[src/rtl/core_pkg.sv]
// Shared definitions for the execution sequencer: FSM state encoding and the
// EBREAK opcode that halts free-running execution.
package core_pkg;

    typedef enum logic [1:0] {
        ST_IDLE = 2'b00,
        ST_RUN  = 2'b01,
        ST_HALT = 2'b10
    } seq_state_t;

    localparam logic [31:0] EBREAK_INST = 32'h0010_0073;

endpackage

[src/rtl/exec_sequencer_if.sv]
// Control/status bundle between the execution sequencer and the surrounding core.
interface exec_sequencer_if #(
    parameter int CNT_W = 16
);
    logic             run_sw;
    logic             step_key;
    logic             bp_en;
    logic [7:0]       bp_addr;
    logic [7:0]       pc;
    logic [31:0]      inst;
    logic             cpu_en;
    logic [1:0]       state;
    logic             halted;
    logic [CNT_W-1:0] retired;

    modport master (
        output run_sw, step_key, bp_en, bp_addr, pc, inst,
        input  cpu_en, state, halted, retired
    );

    modport slave (
        input  run_sw, step_key, bp_en, bp_addr, pc, inst,
        output cpu_en, state, halted, retired
    );

endinterface

[src/rtl/exec_sequencer_step_debouncer.sv]
// Synchronises the raw active-low step key, filters bounce with a down-counter,
// and emits a one-cycle pulse on each accepted press (debounced 1->0).
module step_debouncer #(
    parameter int DB_CYCLES = 500_000
) (
    input  logic clk,
    input  logic rst,
    input  logic key_n,
    output logic pulse
);

    localparam int DW = (DB_CYCLES > 2) ? $clog2(DB_CYCLES) : 1;
    localparam logic [DW-1:0] LOAD = DW'(DB_CYCLES - 1);

    logic          sync1;
    logic          sync2;
    logic          level;
    logic [DW-1:0] cnt;

    // cnt reloads whenever the sample matches the accepted level, so only an
    // unbroken run of DB_CYCLES differing samples reaches terminal count.
    always_ff @(posedge clk or negedge rst) begin
        if (!rst) begin
            sync1 <= 1'b1;
            sync2 <= 1'b1;
            level <= 1'b1;
            cnt   <= LOAD;
            pulse <= 1'b0;
        end else begin
            sync1 <= key_n;
            sync2 <= sync1;
            pulse <= 1'b0;
            if (sync2 == level) begin
                cnt <= LOAD;
            end else if (cnt == '0) begin
                level <= sync2;
                cnt   <= LOAD;
                pulse <= ~sync2;
            end else begin
                cnt <= cnt - DW'(1);
            end
        end
    end

endmodule

[src/rtl/exec_sequencer.sv]
// Execution controller: issues one-cycle cpu_en from a RUN prescaler or a
// debounced step key, halting on PC breakpoint or EBREAK with step-over.
//
// state   | meaning
// IDLE    | stopped; each accepted step press issues one cpu_en
// RUN     | free-run; cpu_en every TICK_DIV cycles unless a hit halts
// HALT    | stopped on hit; step executes the halting instruction, back to RUN
module exec_sequencer
    import core_pkg::*;
#(
    parameter int TICK_DIV  = 50_000_000,
    parameter int DB_CYCLES = 500_000,
    parameter int CNT_W     = 16
) (
    input logic             clk,
    input logic             rst,
    exec_sequencer_if.slave bus
);

    localparam int PW = (TICK_DIV > 2) ? $clog2(TICK_DIV) : 1;
    localparam logic [PW-1:0] PRESC_LAST = PW'(TICK_DIV - 1);

    seq_state_t       state_q, state_d;
    logic             cpu_en_q, cpu_en_d;
    logic             skip_q, skip_d;
    logic [PW-1:0]    presc_q;
    logic [CNT_W-1:0] retired_q;
    logic             step_pulse;
    logic             tick;
    logic             hit;

    step_debouncer #(
        .DB_CYCLES(DB_CYCLES)
    ) u_step_debouncer (
        .clk   (clk),
        .rst   (rst),
        .key_n (bus.step_key),
        .pulse (step_pulse)
    );

    assign tick = (state_q == ST_RUN) && (presc_q == PRESC_LAST);
    assign hit  = (bus.bp_en && (bus.pc == bus.bp_addr)) || (bus.inst == EBREAK_INST);

    // Held at zero outside RUN so the first instruction lands TICK_DIV cycles after entry.
    always_ff @(posedge clk or negedge rst) begin
        if (!rst) begin
            presc_q <= '0;
        end else if ((state_q == ST_RUN) && !tick) begin
            presc_q <= presc_q + PW'(1);
        end else begin
            presc_q <= '0;
        end
    end

    always_ff @(posedge clk or negedge rst) begin
        if (!rst) begin
            state_q  <= ST_IDLE;
            cpu_en_q <= 1'b0;
            skip_q   <= 1'b0;
        end else begin
            state_q  <= state_d;
            cpu_en_q <= cpu_en_d;
            skip_q   <= skip_d;
        end
    end

    always_comb begin
        state_d  = state_q;
        cpu_en_d = 1'b0;
        skip_d   = skip_q;
        unique case (state_q)
            ST_IDLE: begin
                skip_d = 1'b0;
                if (bus.run_sw) begin
                    state_d = ST_RUN;
                end else if (step_pulse) begin
                    cpu_en_d = 1'b1;
                end
            end
            ST_RUN: begin
                if (!bus.run_sw) begin
                    state_d = ST_IDLE;
                    skip_d  = 1'b0;
                end else if (tick) begin
                    if (hit && !skip_q) begin
                        state_d = ST_HALT;
                    end else begin
                        cpu_en_d = 1'b1;
                        skip_d   = 1'b0;
                    end
                end
            end
            ST_HALT: begin
                if (!bus.run_sw) begin
                    state_d = ST_IDLE;
                end else if (step_pulse) begin
                    cpu_en_d = 1'b1;
                    skip_d   = 1'b1;
                    state_d  = ST_RUN;
                end
            end
            default: begin
                state_d = ST_IDLE;
                skip_d  = 1'b0;
            end
        endcase
    end

    always_ff @(posedge clk or negedge rst) begin
        if (!rst) begin
            retired_q <= '0;
        end else if (cpu_en_q && (retired_q != {CNT_W{1'b1}})) begin
            retired_q <= retired_q + CNT_W'(1);
        end
    end

    assign bus.cpu_en  = cpu_en_q;
    assign bus.state   = state_q;
    assign bus.halted  = (state_q == ST_HALT);
    assign bus.retired = retired_q;

endmodule

[src/flat_wrapper.sv]
// flat-port wrapper written by rule: the top's interface ports become plain ports
module exec_sequencer_flat import core_pkg::*;
#(
    parameter int TICK_DIV  = 50_000_000,
    parameter int DB_CYCLES = 500_000,
    parameter int CNT_W     = 16
)
  (clk, rst, bus_run_sw, bus_step_key, bus_bp_en, bus_bp_addr, bus_pc, bus_inst, bus_cpu_en, bus_state, bus_halted, bus_retired);
  exec_sequencer_if #(.CNT_W(CNT_W)) bus_i ();
  input logic clk;
  input logic rst;
  input wire logic [$bits(bus_i.run_sw)-1:0] bus_run_sw;
  input wire logic [$bits(bus_i.step_key)-1:0] bus_step_key;
  input wire logic [$bits(bus_i.bp_en)-1:0] bus_bp_en;
  input wire logic [$bits(bus_i.bp_addr)-1:0] bus_bp_addr;
  input wire logic [$bits(bus_i.pc)-1:0] bus_pc;
  input wire logic [$bits(bus_i.inst)-1:0] bus_inst;
  output wire logic [$bits(bus_i.cpu_en)-1:0] bus_cpu_en;
  output wire logic [$bits(bus_i.state)-1:0] bus_state;
  output wire logic [$bits(bus_i.halted)-1:0] bus_halted;
  output wire logic [$bits(bus_i.retired)-1:0] bus_retired;
  assign bus_i.run_sw = bus_run_sw;
  assign bus_i.step_key = bus_step_key;
  assign bus_i.bp_en = bus_bp_en;
  assign bus_i.bp_addr = bus_bp_addr;
  assign bus_i.pc = bus_pc;
  assign bus_i.inst = bus_inst;
  assign bus_cpu_en = bus_i.cpu_en;
  assign bus_state = bus_i.state;
  assign bus_halted = bus_i.halted;
  assign bus_retired = bus_i.retired;
  exec_sequencer #(.TICK_DIV(TICK_DIV), .DB_CYCLES(DB_CYCLES), .CNT_W(CNT_W)) u_core (.clk(clk), .rst(rst), .bus(bus_i));
endmodule
[config.mk]
export PLATFORM = asap7
export DESIGN_NAME = exec_sequencer_flat
export DESIGN_NICKNAME = d
export VERILOG_FILES = /design/src/rtl/core_pkg.sv /design/src/rtl/exec_sequencer_if.sv /design/src/rtl/exec_sequencer_step_debouncer.sv /design/src/rtl/exec_sequencer.sv /design/src/flat_wrapper.sv
export SDC_FILE = /design/constraint.sdc
export NUM_CORES = 1
export LEC_CHECK = 0
export BUFFER_PORTS_ARGS = -buffer_cell BUFx2_ASAP7_75t_R
export CORE_MARGIN = 1
export CORE_UTILIZATION = 25
export CORNER = WC
export CTS_CLUSTER_DIAMETER = 5
export DETAILED_ROUTE_END_ITERATION = 16
export SETUP_SLACK_MARGIN = 10.0
export SLEW_MARGIN = 20
export SYNTH_ARGS = -nofsm -noshare
export SYNTH_HDL_FRONTEND = slang
export SYNTH_SLANG_ARGS = --single-unit
[constraint.sdc]
# times in ps, capacitances in fF
create_clock -name clk -period 633 [get_ports clk]
set_input_delay 63.3 -clock clk [delete_from_list [all_inputs] [get_ports clk]]
set_output_delay 63.3 -clock clk [all_outputs]
set_load 5 [all_outputs]
[asap7_excerpts/config.mk]
# Some lines of asap7/config.mk
# The design's config.mk overrides what is set with ?=.
export DONT_USE_CELLS          = *x1p*_ASAP7* *xp*_ASAP7*
export DONT_USE_CELLS          += SDF* ICG*
export MIN_ROUTING_LAYER       ?= M2
export MIN_CLK_ROUTING_LAYER   ?= M4
export MAX_ROUTING_LAYER       ?= M7
[asap7_excerpts/tech.lef]
# Some lines of asap7/lef/asap7_tech_1x_201209.lef
LAYER M1
  TYPE ROUTING ;
  DIRECTION VERTICAL ;
  PITCH 0.036 ;
  WIDTH 0.018 ;
END M1
LAYER M2
  TYPE ROUTING ;
  DIRECTION HORIZONTAL ;
  WIDTH 0.018 ;
  PITCH 0.045 0.036 ;
END M2
LAYER M3
  TYPE ROUTING ;
  DIRECTION VERTICAL ;
  PITCH 0.036 ;
  WIDTH 0.018 ;
END M3
LAYER M4
  TYPE ROUTING ;
  DIRECTION HORIZONTAL ;
  PITCH 0.048 ;
  WIDTH 0.024 ;
END M4
LAYER M5
  TYPE ROUTING ;
  DIRECTION VERTICAL ;
  PITCH 0.048 ;
  WIDTH 0.024 ;
END M5
LAYER M6
  TYPE ROUTING ;
  DIRECTION HORIZONTAL ;
  PITCH 0.064 ;
  WIDTH 0.032 ;
END M6
LAYER M7
  TYPE ROUTING ;
  DIRECTION VERTICAL ;
  PITCH 0.064 ;
  WIDTH 0.032 ;
  TYPE ROUTING ;
  DIRECTION VERTICAL ;
END M7
# Some lines of asap7/lef/asap7sc7p5t_28_R_1x_220121a.lef
SITE asap7sc7p5t
  CLASS CORE ;
  SIZE 0.054 BY 0.270 ;
END asap7sc7p5t
[asap7_excerpts/setRC.tcl]
# Some lines of asap7/setRC.tcl
# kohm/um and fF/um, for estimates until the routed wires are extracted.
set_layer_rc -layer M2 -resistance 4.62311E-02 -capacitance 1.84542E-01
set_layer_rc -layer M3 -resistance 3.63251E-02 -capacitance 1.53955E-01
set_layer_rc -layer M4 -resistance 2.03083E-02 -capacitance 1.89434E-01
set_layer_rc -layer M5 -resistance 1.93005E-02 -capacitance 1.71593E-01
set_layer_rc -layer M6 -resistance 1.18619E-02 -capacitance 1.76146E-01
set_layer_rc -layer M7 -resistance 1.25311E-02 -capacitance 1.47030E-01
set_wire_rc -signal -resistance 3.23151E-02 -capacitance 1.73323E-01
set_wire_rc -clock -resistance 5.13971E-02 -capacitance 1.44549E-01
[asap7_excerpts/cells.lib]
/* An excerpt, not the whole library; the values are those that the flow read. Cells: for some kinds
   of gate, the type with the most instances after synthesis (run 1). Some cells of the worst setup
   path after synthesis (run 1) are included. Some of that path's arcs have their delay table, with
   only the index points near the path's slews and loads. All files have the units and conditions of
   the first. Everything else is left out. */
/* asap7/lib/NLDM/asap7sc7p5t_INVBUF_RVT_SS_nldm_220122.lib.gz */
library (asap7sc7p5t_INVBUF_RVT_SS_nldm_211120) {
  delay_model : table_lookup;
  capacitive_load_unit (1,ff);
  leakage_power_unit : "1pW";
  time_unit : "1ps";
  voltage_unit : "1V";
  nom_temperature : 100;
  nom_voltage : 0.63;
  operating_conditions (PVT_0P63V_100C) {
    process : 1;
    temperature : 100;
    voltage : 0.63;
  }
  lu_table_template (delay_template_7x7_x1) {
    variable_1 : input_net_transition;
    variable_2 : total_output_net_capacitance;
  }
  cell (BUFx6f_ASAP7_75t_R) {
    area : 0.1458;
    pin (Y) {
      direction : output;
      function : "A";
      timing () {
        related_pin : "A";
        timing_sense : positive_unate;
        timing_type : combinational;
        cell_rise (delay_template_7x7_x1) {
          index_1 ("20, 40");
          index_2 ("2.88, 5.76");
          values ( \
            "26.0903, 29.8465", \
            "32.6793, 36.4116" \
          );
        }
        cell_fall (delay_template_7x7_x1) {
          index_1 ("20, 40, 80");
          index_2 ("2.88, 5.76");
          values ( \
            "28.8082, 32.1925", \
            "35.6888, 39.0962", \
            "45.8207, 49.4843" \
          );
        }
      }
    }
    pin (A) {
      direction : input;
      capacitance : 1.11924;
    }
  }
  cell (INVx1_ASAP7_75t_R) {
    area : 0.04374;
    leakage_power () {
      value : 707.158;
    }
    pin (Y) {
      direction : output;
      function : "!A";
    }
    pin (A) {
      direction : input;
      capacitance : 0.578766;
    }
  }
}
/* asap7/lib/NLDM/asap7sc7p5t_OA_RVT_SS_nldm_211120.lib.gz */
library (asap7sc7p5t_OA_RVT_SS_nldm_211120) {
  lu_table_template (delay_template_7x7_x1) {
    variable_1 : input_net_transition;
    variable_2 : total_output_net_capacitance;
  }
  cell (OAI21x1_ASAP7_75t_R) {
    area : 0.11664;
    pin (Y) {
      direction : output;
      function : "(!A1 * !A2) + (!B)";
      timing () {
        related_pin : "A2";
        timing_sense : negative_unate;
        timing_type : combinational;
        cell_rise (delay_template_7x7_x1) {
          index_1 ("40, 80, 160");
          index_2 ("0.72, 1.44, 2.88");
          values ( \
            "23.016, 28.2691, 37.8724", \
            "28.5238, 35.1494, 46.5346", \
            "35.9965, 44.2445, 58.6975" \
          );
        }
      }
    }
    pin (A1) {
      direction : input;
      capacitance : 1.02824;
    }
    pin (A2) {
      direction : input;
      capacitance : 0.874367;
    }
    pin (B) {
      direction : input;
      capacitance : 1.16756;
    }
  }
}
/* asap7/lib/NLDM/asap7sc7p5t_SEQ_RVT_SS_nldm_220123.lib */
library (asap7sc7p5t_SEQ_RVT_SS_nldm_220123) {
  lu_table_template (delay_template_7x7) {
    variable_1 : input_net_transition;
    variable_2 : total_output_net_capacitance;
  }
  cell (DFFASRHQNx1_ASAP7_75t_R) {
    area : 0.37908;
    leakage_power () {
      value : 4004.39;
    }
    pin (QN) {
      direction : output;
      function : "IQN";
      timing () {
        related_pin : "CLK";
        timing_sense : non_unate;
        timing_type : rising_edge;
        cell_fall (delay_template_7x7) {
          index_1 ("5, 10");
          index_2 ("1.44, 2.88, 5.76");
          values ( \
            "89.6984, 103.894, 124.444", \
            "91.5516, 105.75, 126.286" \
          );
        }
      }
    }
    pin (CLK) {
      direction : input;
      capacitance : 0.433982;
    }
    pin (D) {
      direction : input;
      capacitance : 0.527811;
    }
    pin (RESETN) {
      direction : input;
      capacitance : 0.704025;
    }
    pin (SETN) {
      direction : input;
      capacitance : 1.02641;
    }
    ff (IQN,IQNN) {
      clear : "!SETN";
      clocked_on : "CLK";
      next_state : "!D";
      preset : "!RESETN";
    }
  }
}
/* asap7/lib/NLDM/asap7sc7p5t_SIMPLE_RVT_SS_nldm_211120.lib.gz */
library (asap7sc7p5t_SIMPLE_RVT_SS_nldm_211120) {
  lu_table_template (delay_template_7x7_x1) {
    variable_1 : input_net_transition;
    variable_2 : total_output_net_capacitance;
  }
  cell (AND3x1_ASAP7_75t_R) {
    area : 0.08748;
    leakage_power () {
      value : 1507.8;
    }
    pin (Y) {
      direction : output;
      function : "(A * B * C)";
    }
    pin (A) {
      direction : input;
      capacitance : 0.548668;
    }
    pin (B) {
      direction : input;
      capacitance : 0.511133;
    }
    pin (C) {
      direction : input;
      capacitance : 0.510343;
    }
  }
  cell (NAND2x1_ASAP7_75t_R) {
    area : 0.08748;
    leakage_power () {
      value : 1019.9;
    }
    pin (Y) {
      direction : output;
      function : "(!A) + (!B)";
    }
    pin (A) {
      direction : input;
      capacitance : 0.924899;
    }
    pin (B) {
      direction : input;
      capacitance : 0.924444;
    }
  }
  cell (OR5x1_ASAP7_75t_R) {
    area : 0.11664;
    pin (Y) {
      direction : output;
      function : "(A) + (B) + (C) + (D) + (E)";
      timing () {
        related_pin : "D";
        timing_sense : positive_unate;
        timing_type : combinational;
        cell_fall (delay_template_7x7_x1) {
          index_1 ("40, 80, 160");
          index_2 ("0.72, 1.44, 2.88");
          values ( \
            "75.9131, 82.9926, 94.1743", \
            "81.584, 88.6694, 99.8168", \
            "89.0666, 96.4455, 108.16" \
          );
        }
      }
    }
    pin (A) {
      direction : input;
      capacitance : 0.483058;
    }
    pin (B) {
      direction : input;
      capacitance : 0.434739;
    }
    pin (C) {
      direction : input;
      capacitance : 0.433194;
    }
    pin (D) {
      direction : input;
      capacitance : 0.434474;
    }
    pin (E) {
      direction : input;
      capacitance : 0.47167;
    }
  }
  cell (OR5x2_ASAP7_75t_R) {
    area : 0.13122;
    pin (Y) {
      direction : output;
      function : "(A) + (B) + (C) + (D) + (E)";
      timing () {
        related_pin : "E";
        timing_sense : positive_unate;
        timing_type : combinational;
        cell_fall (delay_template_7x7_x1) {
          index_1 ("40, 80");
          index_2 ("1.44, 2.88, 5.76");
          values ( \
            "92.9012, 101.055, 113.648", \
            "98.0147, 106.168, 118.725" \
          );
        }
      }
    }
    pin (A) {
      direction : input;
      capacitance : 0.482378;
    }
    pin (B) {
      direction : input;
      capacitance : 0.432073;
    }
    pin (C) {
      direction : input;
      capacitance : 0.430421;
    }
    pin (D) {
      direction : input;
      capacitance : 0.432765;
    }
    pin (E) {
      direction : input;
      capacitance : 0.470521;
    }
  }
  cell (XNOR2x2_ASAP7_75t_R) {
    area : 0.16038;
    leakage_power () {
      value : 3279.96;
    }
    pin (Y) {
      direction : output;
      function : "(A * B) + (!A * !B)";
    }
    pin (A) {
      direction : input;
      capacitance : 0.902191;
    }
    pin (B) {
      direction : input;
      capacitance : 0.858791;
    }
  }
}
== Word-level counts from Yosys, hierarchy flattened ==
Index checks and enable logic that the tools add are counted.
W data, S select, Z words.

* $add $sub $neg: 3
* Bitwise gates (word level): 2
* Reductions and logical operators: 13
* Equality and inequality tests: 14
* Multiplexer cells: 25

{| class="wikitable"
|+ Operators by type and width
! cell !! number
|-
| $mux W19 || 2
|-
| $eq A32 B21 Y1 const B || 1
|-
| $add A26 B1 Y26 const B || 1
|-
| $eq A26 B26 Y1 const B || 1
|-
| $mux W26 || 1
|-
| $logic_not A19 Y1 || 1
|-
| $sub A19 B1 Y19 const B || 1
|-
| $add A16 B1 Y16 const B || 1
|-
| $ne A16 B16 Y1 const B || 1
|-
| $mux W1 || 13
|-
| $mux W2 || 6
|-
| $eq A8 B8 Y1 || 1
|-
| $reduce_and A4 Y1 || 2
|-
| $ne A3 B2 Y1 const B || 2
|-
| $ne A3 B3 Y1 const B || 2
|-
| $pmux W2 S3 || 1
|-
| $logic_and A1 B1 Y1 || 5
|-
| $ne A2 B2 Y1 const B || 2
|-
| $pmux W1 S3 || 1
|-
| $eq A2 B1 Y1 const B || 1
|-
| $eq A2 B2 Y1 const B || 1
|-
| $logic_not A1 Y1 || 2
|-
| $logic_not A2 Y1 || 1
|-
| $ne A2 B1 Y1 const B || 1
|-
| other kinds (5) || 6
|}

* Output and inout port bits: 20
* Register bits after elaboration: 69
* Input port bits: 53
* Logic and storage cells: 67

== Depth between registers and ports, before layout ==
Gate-level depths: netlist (run 1).

* Depth in word-level cells: 8
* Mapped depth: 7

== Cells and area by module ==
From an unflattened synthesis (run 1), not the netlist that was laid out.

* Cells, all modules: 347
* Area, all modules: 53.436 µm²

{| class="wikitable"
|+ Modules (own cells, without submodules)
! module !! cells an instance !! instances !! seq. area each (µm²) !! area an instance (µm²)
|-
| exec_sequencer || 255 || 1 || 17.438 || 36.814
|-
| step_debouncer || 92 || 1 || 8.719 || 16.621
|}

== Worst setup path after synthesis (run 1) ==
Ideal clock, no wire load.

* Path kind: register -> register
* Start point: reg u_core.presc_q[0]
* End point: reg u_core.presc_q[21]
* Path buffers: 2
* Arrival: 501.1 ps
* Slack: 99.4 ps
* Setup time: 32.4 ps
* Stages on the path, launching flop included: 8
* Data required time: 600.6 ps
* Clock period less this slack: 533.6 ps
* Path through: DFFASRHQNx1 -> OR5x2 -> OR5x1 -> BUFx6f -> OR4x2 -> OAI21x1 -> OA211x2 -> BUFx6f

* Longest elaborated chain between the ends: 5
* Elaborated cells between the ends (all ways): 6
* Classes of those cells: 1 x add/sub; 1 x eq/ne; 1 x mux; 3 x reduce/logical

{| class="wikitable"
|+ RTL lines
! item !! RTL line !! text
|-
| from (decl) || exec_sequencer.sv:26 || <nowiki>logic [PW-1:0] presc_q;</nowiki>
|-
| from (signal assigned) || exec_sequencer.sv:49 || <nowiki>presc_q <= presc_q + PW'(1);</nowiki>
|-
| branches (longest 4 deep; another with $add A26 B1 Y26) || - ||
|-
| $mux W26 (*) || exec_sequencer.sv:48 || <nowiki>end else if ((state_q == ST_RUN) && !tick) begin</nowiki>
|}

Every way passes the cells marked *.
A chain may end at the register's enable or synchronous reset.

== Worst setup path in the final report (run 1) ==
* Start point: reg u_core.presc_q[0]
* End point: reg u_core.presc_q[16]

The elaborated chain is that of the path after synthesis.

== Cells and area after synthesis (run 1), for the excerpt's cell types ==
{| class="wikitable"
|+ Cells by type
! cell type !! number !! total area (µm²)
|-
| DFFASRHQNx1 || 69 || 26.157
|-
| INVx1 || 34 || 1.487
|-
| XNOR2x2 || 30 || 4.811
|-
| AND3x1 || 26 || 2.274
|-
| NAND2x1 || 20 || 1.750
|-
| OAI21x1 || 11 || 1.283
|-
| OR5x1 || 8 || 0.933
|-
| BUFx6f || 4 || 0.583
|-
| OR5x2 || 1 || 0.131
|-
| types not in the excerpt (22) || 147 || 14.726
|-
| all cells || 350 || 54.136
|}

== Slew, load and delay along the worst setup path after synthesis (run 1) ==
Ideal clock, no wire load.

* Path kind: register -> register
* Clock arrival at the launching flip-flop: 0.0 ps

{| class="wikitable"
|+ Arc by arc
! cell type !! pins !! transitions !! slew at the input (ps) !! fanout !! load (fF) !! cell delay (ps) !! arrival at the output (ps)
|-
| DFFASRHQNx1 || CLK -> QN || rise -> fall || 0.0 || 5 || 3.18 || 104.2 || 104.2
|-
| OR5x2 || E -> Y || fall -> fall || 63.0 || 6 || 3.43 || 106.4 || 210.6
|-
| OR5x1 || D -> Y || fall -> fall || 44.3 || 1 || 1.12 || 80.4 || 291.0
|-
| BUFx6f || A -> Y || fall -> fall || 30.9 || 9 || 5.01 || 35.1 || 326.1
|-
| OR4x2 || D -> Y || fall -> fall || 16.1 || 7 || 4.61 || 87.0 || 413.1
|-
| OAI21x1 || A2 -> Y || fall -> rise || 44.9 || 1 || 0.36 || 21.0 || 434.1
|-
| OA211x2 || B -> Y || rise -> rise || 29.6 || 1 || 1.12 || 43.9 || 478.0
|-
| BUFx6f || A -> Y || rise -> rise || 20.4 || 1 || 0.53 || 23.1 || 501.1
|}

* Arrival: 501.1 ps
* Data required time: 600.6 ps
* Slack: 99.4 ps

==> flow_metrics.tcl, run 1 <==
set metrics [dict create \
    status "complete, no violations" \
    hold_class "in2async" \
    area_growth_pct 23.2 \
    synth_cell_types 31 \
    cp.required_ps 697 \
    dpl.hpwl_um 756 \
    ys_seq_area_share_pct 48.3 \
    cts_tree "built" \
    fp.dieW_um 16.7 \
    finalNonFillerCells 609 \
    io_buffers 72 \
    io_pins 73 \
    synth_seq_cells 69 \
    critical_path.max_fanout 7 \
    comb_power_share_pct 11.0 \
    row_count 54 \
    clkSinkCount 69 \
    overflow 0 \
    critical_path_class "reg2reg" \
    numCtsBuffers 9 \
    ir_worst_vdd_mv 0.794 \
    routed_wirelength_um 991 \
    reg2regPathDepth 6 \
    wl_per_cell_um 1.63 \
    viasPerCell 6.11 \
    total_power_mw 0.154 \
    coreArea_um2 214 \
    drive_above_1_share_pct 37.9 \
    rsz0062_at_grt "false" \
    syn_inst 350 \
    cts-resized-gates 0 \
    num_antenna_cells 0 \
    final_cell_mix "77 x BUFx2, 69 x DFFASRHQNx1, 69 x TIEHIx1" \
    path_clk_slew_ps 35 \
    dr.pass1.iters 3 \
    syn_area_um2 54.1 \
    maxSlewHeadroom_pct 35.0 \
    power_frac_seq_pct 41.5 \
    max_cap_viol_count 0 \
    final_common_cell "BUFx2" \
    worst_slew_pin_slew_ps 208 \
    die_h_um 16.7 \
    p_int_mw 0.107 \
    grt_pass1_wl_um 1670 \
    final_antenna_net_count 0 \
    drv_slew 0 \
    fmax_mhz 1880 \
    avgSynthCellArea_um2 0.155 \
    place_inst 590 \
    rr_startpoint "u_core.presc_q[0]" \
    switching_share_pct 30.4 \
    p_sw_mw 0.0468 \
    setup_viol 0 \
    critPathLaunchType "flip-flop" \
    whs_ps 13.2 \
    p_leak_nw 678 \
    min_period_ps 531 \
    clock_power_share_pct 47.5 \
    r2r-end "u_core.presc_q[16]" \
    reg2reg_slack_ps 102 \
    clk_latency_ps 93 \
    first_iter_violations 61 \
    arrival_ps 595 \
    period_share_pct 83.8 \
    h-tree-depth 3 \
    place_congestion 0.538 \
    fin_worst_skew_ps 6.41 \
    drcViolationCount 0 \
    finalSetupTns_ps 0 \
    fin_nets 549 \
    initial_utilization_pct 25.3 \
    root_buffer "BUFx4" \
    yosys_warnings 1 \
    clock_path_buffers 2 \
    num_vias 3723 \
    grt_util_all_layers_pct 4.54 \
    grt_pass1_vias 3538 \
    hold_violations 0 \
    grt_max_degree 38 \
    powerDensity_nw_per_um2 2310 \
    die_area_um2 279 \
    end_kind "flip-flop" \
]
Yosys cell counts:
master | count | area (µm²)
AND2x2 | 20 | 1.75
OAI21x1 | 11 | 1.28
NOR2x1 | 10 | 0.875
TIEHIx1 | 1 | 0.0437
OR2x2 | 18 | 1.57
AND5x1 | 8 | 0.933
OR5x2 | 1 | 0.131
OR3x1 | 19 | 1.66
OR3x2 | 1 | 0.102
AND3x2 | 2 | 0.204
OR5x1 | 8 | 0.933
XOR2x2 | 5 | 0.802
BUFx6f | 4 | 0.583
OA21x2 | 8 | 0.816
OR4x2 | 3 | 0.350
BUFx2 | 7 | 0.510
AOI22x1 | 1 | 0.146
OR4x1 | 17 | 1.74
NAND2x1 | 20 | 1.75
INVx1 | 34 | 1.49
DFFASRHQNx1 | 69 | 26.2
AOI21x1 | 4 | 0.467
AND3x1 | 26 | 2.27
AO22x1 | 1 | 0.131
AO31x2 | 1 | 0.233
AO21x1 | 2 | 0.175
AND4x1 | 9 | 0.919
OR2x4 | 2 | 0.233
OA211x2 | 5 | 0.583
NOR3x1 | 3 | 0.481
XNOR2x2 | 30 | 4.81
critical path, stage by stage (launching register included):
cell         delay (ps)
DFFASRHQNx1         119
OR5x2               109
OR5x1                91
BUFx2                51
OR3x2                70
NAND2x1              22
AND3x1               40
kinds of logic (layout without fill, tap and decap cells):
logic type | after synthesis | in the layout | synth area share (%)
and+or+nand+nor | 167 | 167 | 29.4
DFF | 69 | 69 | 48.3
AOI/OAI and AO/OA | 33 | 33 | 7.08
other | 1 | 69 | 0.0808
xor gates and xnor gates | 35 | 35 | 10.4
buffers and inverters | 45 | 128 | 4.77
power groups by stage:
stage / logic [mW] / clock network, mW / registers (mW)
floorplan: 0.00919 / 0 / 0.0657
global placement: 0.0164 / 0 / 0.0658
detailed placement: 0.0166 / 0 / 0.0658
CTS: 0.0169 / 0.0745 / 0.0640
global route: 0.0181 / 0.0783 / 0.0640
finish: 0.0169 / 0.0732 / 0.0640
timing repair:
action | CTS | global route
hold endpoints to repair | 16 | 0
setup buffers | 0 | 0
hold buffers | 3 | 0
per-stage QoR:
stage / utilization, % / area (µm²) / worst slack (ps)
floorplan: - / 57.1 / 99.4
finish: 31.1 / 66.7 / 102
detailed placement: 30.2 / 64.6 / 109
global placement: 30.2 / 64.6 / 113
CTS: 31.1 / 66.7 / 104
global route: 31.1 / 66.7 / 90.6
state kept, by name (all words and copies together) (netlist names):
signal                         count
u_core.presc_q                    26
u_core.u_step_debouncer.cnt       19
u_core.bus.retired                16
u_core.bus.state                   2
u_core.bus.cpu_en                  1
u_core.skip_q                      1
u_core.u_step_debouncer.level      1
u_core.u_step_debouncer.pulse      1
u_core.u_step_debouncer.sync1      1
u_core.u_step_debouncer.sync2      1
cell type report:
type                       instances  area (µm²)
clock inverter                     4       0.350
tap                              108        3.15
inverter                          34        1.49
timing repair buffer              78        5.70
clock buffer                      12        1.47
multi-input combinational        235        25.4
sequential                        69        26.2
tie                               69        3.02
fill                             975         147
worst max-delay path by stage:
stage | slack (ps) | from | endpoint
4_1_cts | 104 | u_core.presc_q[0] | u_core.presc_q[20]
3_3_place_gp | 113 | u_core.presc_q[0] | u_core.presc_q[25]
3_5_place_dp | 109 | u_core.presc_q[0] | u_core.presc_q[25]
5_1_grt | 91 | u_core.presc_q[0] | u_core.presc_q[16]
2_1_floorplan | 99 | u_core.presc_q[0] | u_core.presc_q[21]
6_report | 102 | u_core.presc_q[0] | u_core.presc_q[16]
metal layers:
metal	vias to the layer above	wire (µm)	GRT usage, %
M1	1431	-	-
M2	2047	412	10.9
M3	197	437	7.81
M4	48	92	1.73
M5	0	48	2.05
M6	0	0	0
M7	-	0	0
Note: power is estimated with default switching activity, not from simulation.
==> inputs of run 2 (changes only) <==
==> constraint.sdc (replaced) <==
# times in ps, capacitances in fF
create_clock -name clk -period 530 [get_ports clk]
set_input_delay 53 -clock clk [delete_from_list [all_inputs] [get_ports clk]]
set_output_delay 53 -clock clk [all_outputs]
set_load 5 [all_outputs]
==> run 2 against run 1 <==
Net effect: utilization is 0.48 points higher; count of clock-buffer cells in the layout is 1 higher; routed wire length up 2.3%; critical endpoint is now u_core.presc_q[20].
==> flow_metrics.tcl, run 2 (same netlist as run 1, synthesis figures left out) <==
set metrics [dict create \
    status "complete, no violations" \
    arrival_ps 573 \
    initial_utilization_pct 25.3 \
    max_cap_viol_count 0 \
    final_common_cell "BUFx2" \
    die_h_um 16.7 \
    r2r-end "u_core.presc_q[20]" \
    ir_worst_vdd_mv 0.729 \
    hold_violations 0 \
    startpoint "u_core.presc_q[4]" \
    root_buffer "BUFx4" \
    hold_class "in2reg" \
    numCtsBuffers 9 \
    fillers 994 \
    dr.pass1.iters 3 \
    reg2regPathDepth 5 \
    total_power_mw 0.187 \
    critical_path.max_fanout 7 \
    overflow 0 \
    finalNonFillerCells 622 \
    critPathLaunchType "flip-flop" \
    first_iter_violations 67 \
    rsz0062_at_grt "false" \
    row_count 54 \
    p_sw_mw 0.0537 \
    dpl.hpwl_um 780 \
    clock_path_buffers 2 \
    p_int_mw 0.132 \
    die_area_um2 279 \
    switching_share_pct 28.8 \
    critical_path_class "reg2reg" \
    drt-m2-wl_um 404 \
    reg2reg_slack_ps 22 \
    largest_reg_flops 26 \
    coreArea_um2 214 \
    postPlaceCellArea_um2 65.5 \
    drive_above_1_share_pct 39.5 \
    route.m4.wl_um 76 \
    whs_ps 9.74 \
    fmax_mhz 1970 \
    worst_slew_pin_slew_ps 171 \
    clk_latency_ps 92 \
    powerDensity_nw_per_um2 2760 \
    comb_power_share_pct 11.4 \
    cp.required_ps 594 \
    drcViolationCount 0 \
    wl_per_cell_um 1.63 \
    multi_input_area_um2 25.4 \
    path_clk_slew_ps 34 \
    rr_startpoint "u_core.presc_q[4]" \
    place_inst 602 \
    num_antenna_cells 0 \
    place_ws_ps 25.1 \
    drv_slew 0 \
    largest-register "u_core.presc_q" \
    grt_pass1_wl_um 1690 \
    end_kind "flip-flop" \
    routed_wirelength_um 1010 \
    m3_usage_pct 8.73 \
    num_vias 3788 \
    place_congestion 0.537 \
    grt_util_all_layers_pct 4.62 \
    final_cell_mix "91 x BUFx2, 69 x DFFASRHQNx1, 69 x TIEHIx1" \
    p_leak_nw 699 \
    fin_worst_skew_ps 6.48 \
    min_period_ps 508 \
    clkSinkCount 69 \
    regArea_um2 26.2 \
    grt_pass1_vias 3728 \
    grt_max_degree 32 \
    cts-resized-gates 0 \
    viasPerCell 6.09 \
    top_usage_layer "M2" \
    clock_power_share_pct 47.8 \
    finalSetupTns_ps 0 \
    endpoint "u_core.presc_q[20]" \
    final_antenna_net_count 0 \
    fp.dieW_um 16.7 \
    cts_tree "built" \
    route.m3.wl_um 475 \
    io_pins 73 \
    period_share_pct 95.9 \
    grt_util_m2_pct 9.97 \
    fin_ws_ps 21.9 \
    stdcell_area_um2 67.7 \
    maxSlewHeadroom_pct 46.5 \
    h-tree-depth 3 \
    setup_viol 0 \
    post-route-util_pct 31.6 \
    power_frac_seq_pct 40.7 \
    fin_nets 563 \
    io_buffers 72 \
    area_growth_pct 25.1 \
    use_m4_pct 1.68 \
]
[run 2: changes by cell type in the layout (fill, tap and decap cells not counted), sizes merged]
cell | before | now
BUF | 90 | 105
INV | 38 | 36
[run 2: worst min-delay path by stage]
stage / from / endpoint / slack, ps / depth (start not counted)
global route: bus_step_key / u_core.u_step_debouncer.sync1 / 2 / 3
detailed placement: bus_step_key / u_core.u_step_debouncer.sync1 / 60 / 1
finish: bus_step_key / u_core.u_step_debouncer.sync1 / 10 / 3
floorplan: rst / u_core.u_step_debouncer.cnt[0] / 10 / 0
global placement: bus_step_key / u_core.u_step_debouncer.sync1 / 60 / 1
CTS: bus_step_key / u_core.u_step_debouncer.sync1 / 7 / 3
[run 2: timing repair]
action,4_1_cts,5_1_grt
hold endpoints to repair,16,0
setup buffers,0,0
setup endpoints to repair,0,0
hold buffers,5,0
[run 2: power by group through the flow]
stage	combinational [mW]	sequential (mW)	clock [mW]
4_1_cts	0.0214	0.0760	0.0913
6_report	0.0213	0.0760	0.0893
2_1_floorplan	0.0109	0.0784	0
3_3_place_gp	0.0206	0.0782	0
3_5_place_dp	0.0209	0.0782	0
5_1_grt	0.0227	0.0760	0.0952
[run 2: layout make-up]
class                      count  area share, %
inverter                      34           2.20
timing repair buffer          92           9.92
tap                          108           4.65
multi-input combinational    235           37.4
sequential                    69           38.6
clock buffer                  13           2.48
tie                           69           4.46
clock inverter                 2          0.237
[run 2: metal layers]
layer / vias up / part of all wire, %
M7: - / 0
M6: 0 / 0
M5: 0 / 5.6
M4: 51 / 7.5
M3: 158 / 47
M2: 2121 / 40
M1: 1458 / -
[run 2: critical path, cell delays in order, from the launching register on]
cell and delay [ps]:
DFFASRHQNx1 100, OR5x2 106, OR5x1 95, OR4x2 94, XOR2x2 57, AND2x2 28
==> inputs of run 3 (changes only) <==
--- a/config.mk
+++ b/config.mk
@@ -5,12 +5,13 @@
 export SDC_FILE = /design/constraint.sdc
 export NUM_CORES = 1
 export LEC_CHECK = 0
-export BUFFER_PORTS_ARGS = -buffer_cell BUFx2_ASAP7_75t_R
+export BUFFER_PORTS_ARGS = -buffer_cell BUFx3_ASAP7_75t_R
 export CORE_MARGIN = 1
 export CORE_UTILIZATION = 25
 export CORNER = WC
 export CTS_CLUSTER_DIAMETER = 5
 export DETAILED_ROUTE_END_ITERATION = 16
+export GPL_TIMING_DRIVEN = 0
 export SETUP_SLACK_MARGIN = 10.0
 export SLEW_MARGIN = 20
 export SYNTH_ARGS = -nofsm -noshare
==> run 3 against run 2 <==
Net effect: die area stayed put; clock power shrank 2.7%; cell area is 3.5% higher; flip-flop and latch count unchanged; count of clock-buffer cells in the layout is 2 higher; cell count up 1.3%; hold slack improved by 1.1 ps; maximum frequency down 1.9%; via count rose by 0.87%; sequential power hardly changed; critical path type unchanged; critical endpoint is now u_core.presc_q[21].
==> flow_metrics.tcl, run 3 (same netlist as run 1, synthesis figures left out) <==
set metrics [dict create \
    coreArea_um2 214 \
    top_usage_layer "M2" \
    viasPerCell 6.07 \
    overflow 0 \
    finalNonFillerCells 630 \
    m3_usage_pct 8.70 \
    cts-resized-gates 0 \
    fmax_mhz 1930 \
    largest_reg_flops 26 \
    end_kind "flip-flop" \
    first_iter_violations 66 \
    area_growth_pct 29.5 \
    clock_path_buffers 2 \
    drv_slew 0 \
    cts_tree "built" \
    initial_utilization_pct 25.3 \
    fin_worst_skew_ps 5.70 \
    arrival_ps 578 \
    critical_path_class "reg2reg" \
    fp.dieW_um 16.7 \
    wl_per_cell_um 1.64 \
    final_antenna_net_count 0 \
    die_area_um2 279 \
    hold_class "in2reg" \
    drcViolationCount 0 \
    root_buffer "BUFx4" \
    num_antenna_cells 0 \
    numCtsBuffers 9 \
    path_clk_slew_ps 32 \
    io_buffers 72 \
    status "complete, no violations" \
    critical_path.max_fanout 8 \
    num_vias 3821 \
    cp.required_ps 590 \
    row_count 54 \
    fin_ws_ps 12.3 \
    min_period_ps 518 \
    rsz0062_at_grt "true" \
    place_inst 600 \
    hold_depth 3 \
    clk_latency_ps 90 \
    routed_wirelength_um 1030 \
    grt_pass1_vias 3665 \
    largest-register "u_core.presc_q" \
    worst_slew_pin_slew_ps 93.9 \
    place_congestion 0.538 \
    setup_viol 0 \
    min_from "bus_step_key" \
    grt_pass1_wl_um 1660 \
    reg2regPathDepth 7 \
    hold_violations 0 \
    startpoint "u_core.presc_q[0]" \
    fin_nets 571 \
    grt_max_degree 32 \
    powerDensity_nw_per_um2 2680 \
    period_share_pct 97.7 \
    io_pins 73 \
    use_m4_pct 1.30 \
    dr.pass1.iters 3 \
    p_leak_nw 784 \
    dpl.hpwl_um 777 \
    max_cap_viol_count 0 \
    total_power_mw 0.188 \
    final_cell_mix "71 x BUFx3, 69 x DFFASRHQNx1, 69 x TIEHIx1" \
    critPathLaunchType "flip-flop" \
    final_common_cell "BUFx3" \
    rr_startpoint "u_core.presc_q[0]" \
    maxSlewHeadroom_pct 70.7 \
    grt_util_all_layers_pct 4.51 \
    grt_util_m2_pct 9.80 \
    drive_above_1_share_pct 40.4 \
    clkSinkCount 69 \
    ir_worst_vdd_mv 0.702 \
    h-tree-depth 3 \
    die_h_um 16.7 \
    place_ws_ps -16.2 \
    fillers 1003 \
]
[run 3: cell count changes in the layout (fill, tap and decap cells not counted), moves of 2 or more]
cell,change
BUFx3,+70
BUFx2,-67
BUFx6f,+4
BUFx16f,+2
[run 3: worst paths after layout]
path | end | slack (ps)
worst max-delay path | u_core.presc_q[21] | 12
worst min-delay path | u_core.u_step_debouncer.sync1 | 11
worst max register to register | u_core.presc_q[21] | 12
worst min register to register | u_core.u_step_debouncer.sync2 | 70
max in group asynchronous | u_core.u_step_debouncer.cnt[8] | 463
min in group asynchronous | u_core.bus.retired[14] | 14
[run 3: final cells by class]
| type | instances | area (µm²) | share of cell area [%] |
|---|---|---|---|
| sequential | 69 | 26.2 | 37.3 |
| multi-input combinational | 235 | 25.4 | 36.2 |
| timing repair buffer | 89 | 8.05 | 11.5 |
| tap | 108 | 3.15 | 4.49 |
| tie | 69 | 3.02 | 4.31 |
| clock buffer | 15 | 1.79 | 2.56 |
| inverter | 34 | 1.49 | 2.12 |
| buffer | 11 | 1.09 | 1.56 |
[run 3: per-layer routing]
layer  vias up  routed length (µm)
M1        1474                   -
M2        2104                 400
M3         195                 499
M4          48                  78
M5           0                  55
M6           0                   0
M7           -                   0
[run 3: critical path, cell delays in order, from the launching register on]
cell and delay, ps:
DFFASRHQNx1 97, OR5x2 93, OR5x1 79, BUFx6f 35
OR4x2 90, OAI21x1 22, OA211x2 45, BUFx6f 24
[run 3: timing repair]
action                                 in CTS  in global routing
endpoints found under the hold margin      11                  0
setup buffers                               6                  5
pin swaps                                   1                  1
setup endpoints to repair                   7                  3
hold buffers                                4                  0
[run 3: through the flow]
stage	instance area, µm²	hold WS (ps)	util (%)	TNS, ps
after floorplan	57.1	10.2	-	0
after global placement	66.6	58.0	31.1	-50.2
after detailed placement	67.2	58.0	31.4	-54.7
after CTS	69.7	6.34	32.6	0
after global routing	70.1	5.20	32.7	0
final	70.1	10.8	32.7	0
[run 3: where the power goes]
group	switching (mW)	internal [mW]	total, mW
clock network	0.0392	0.0476	0.0869
logic	0.0111	0.0130	0.0248
registers	0.000992	0.0750	0.0761
total	0.0514	0.136	0.188
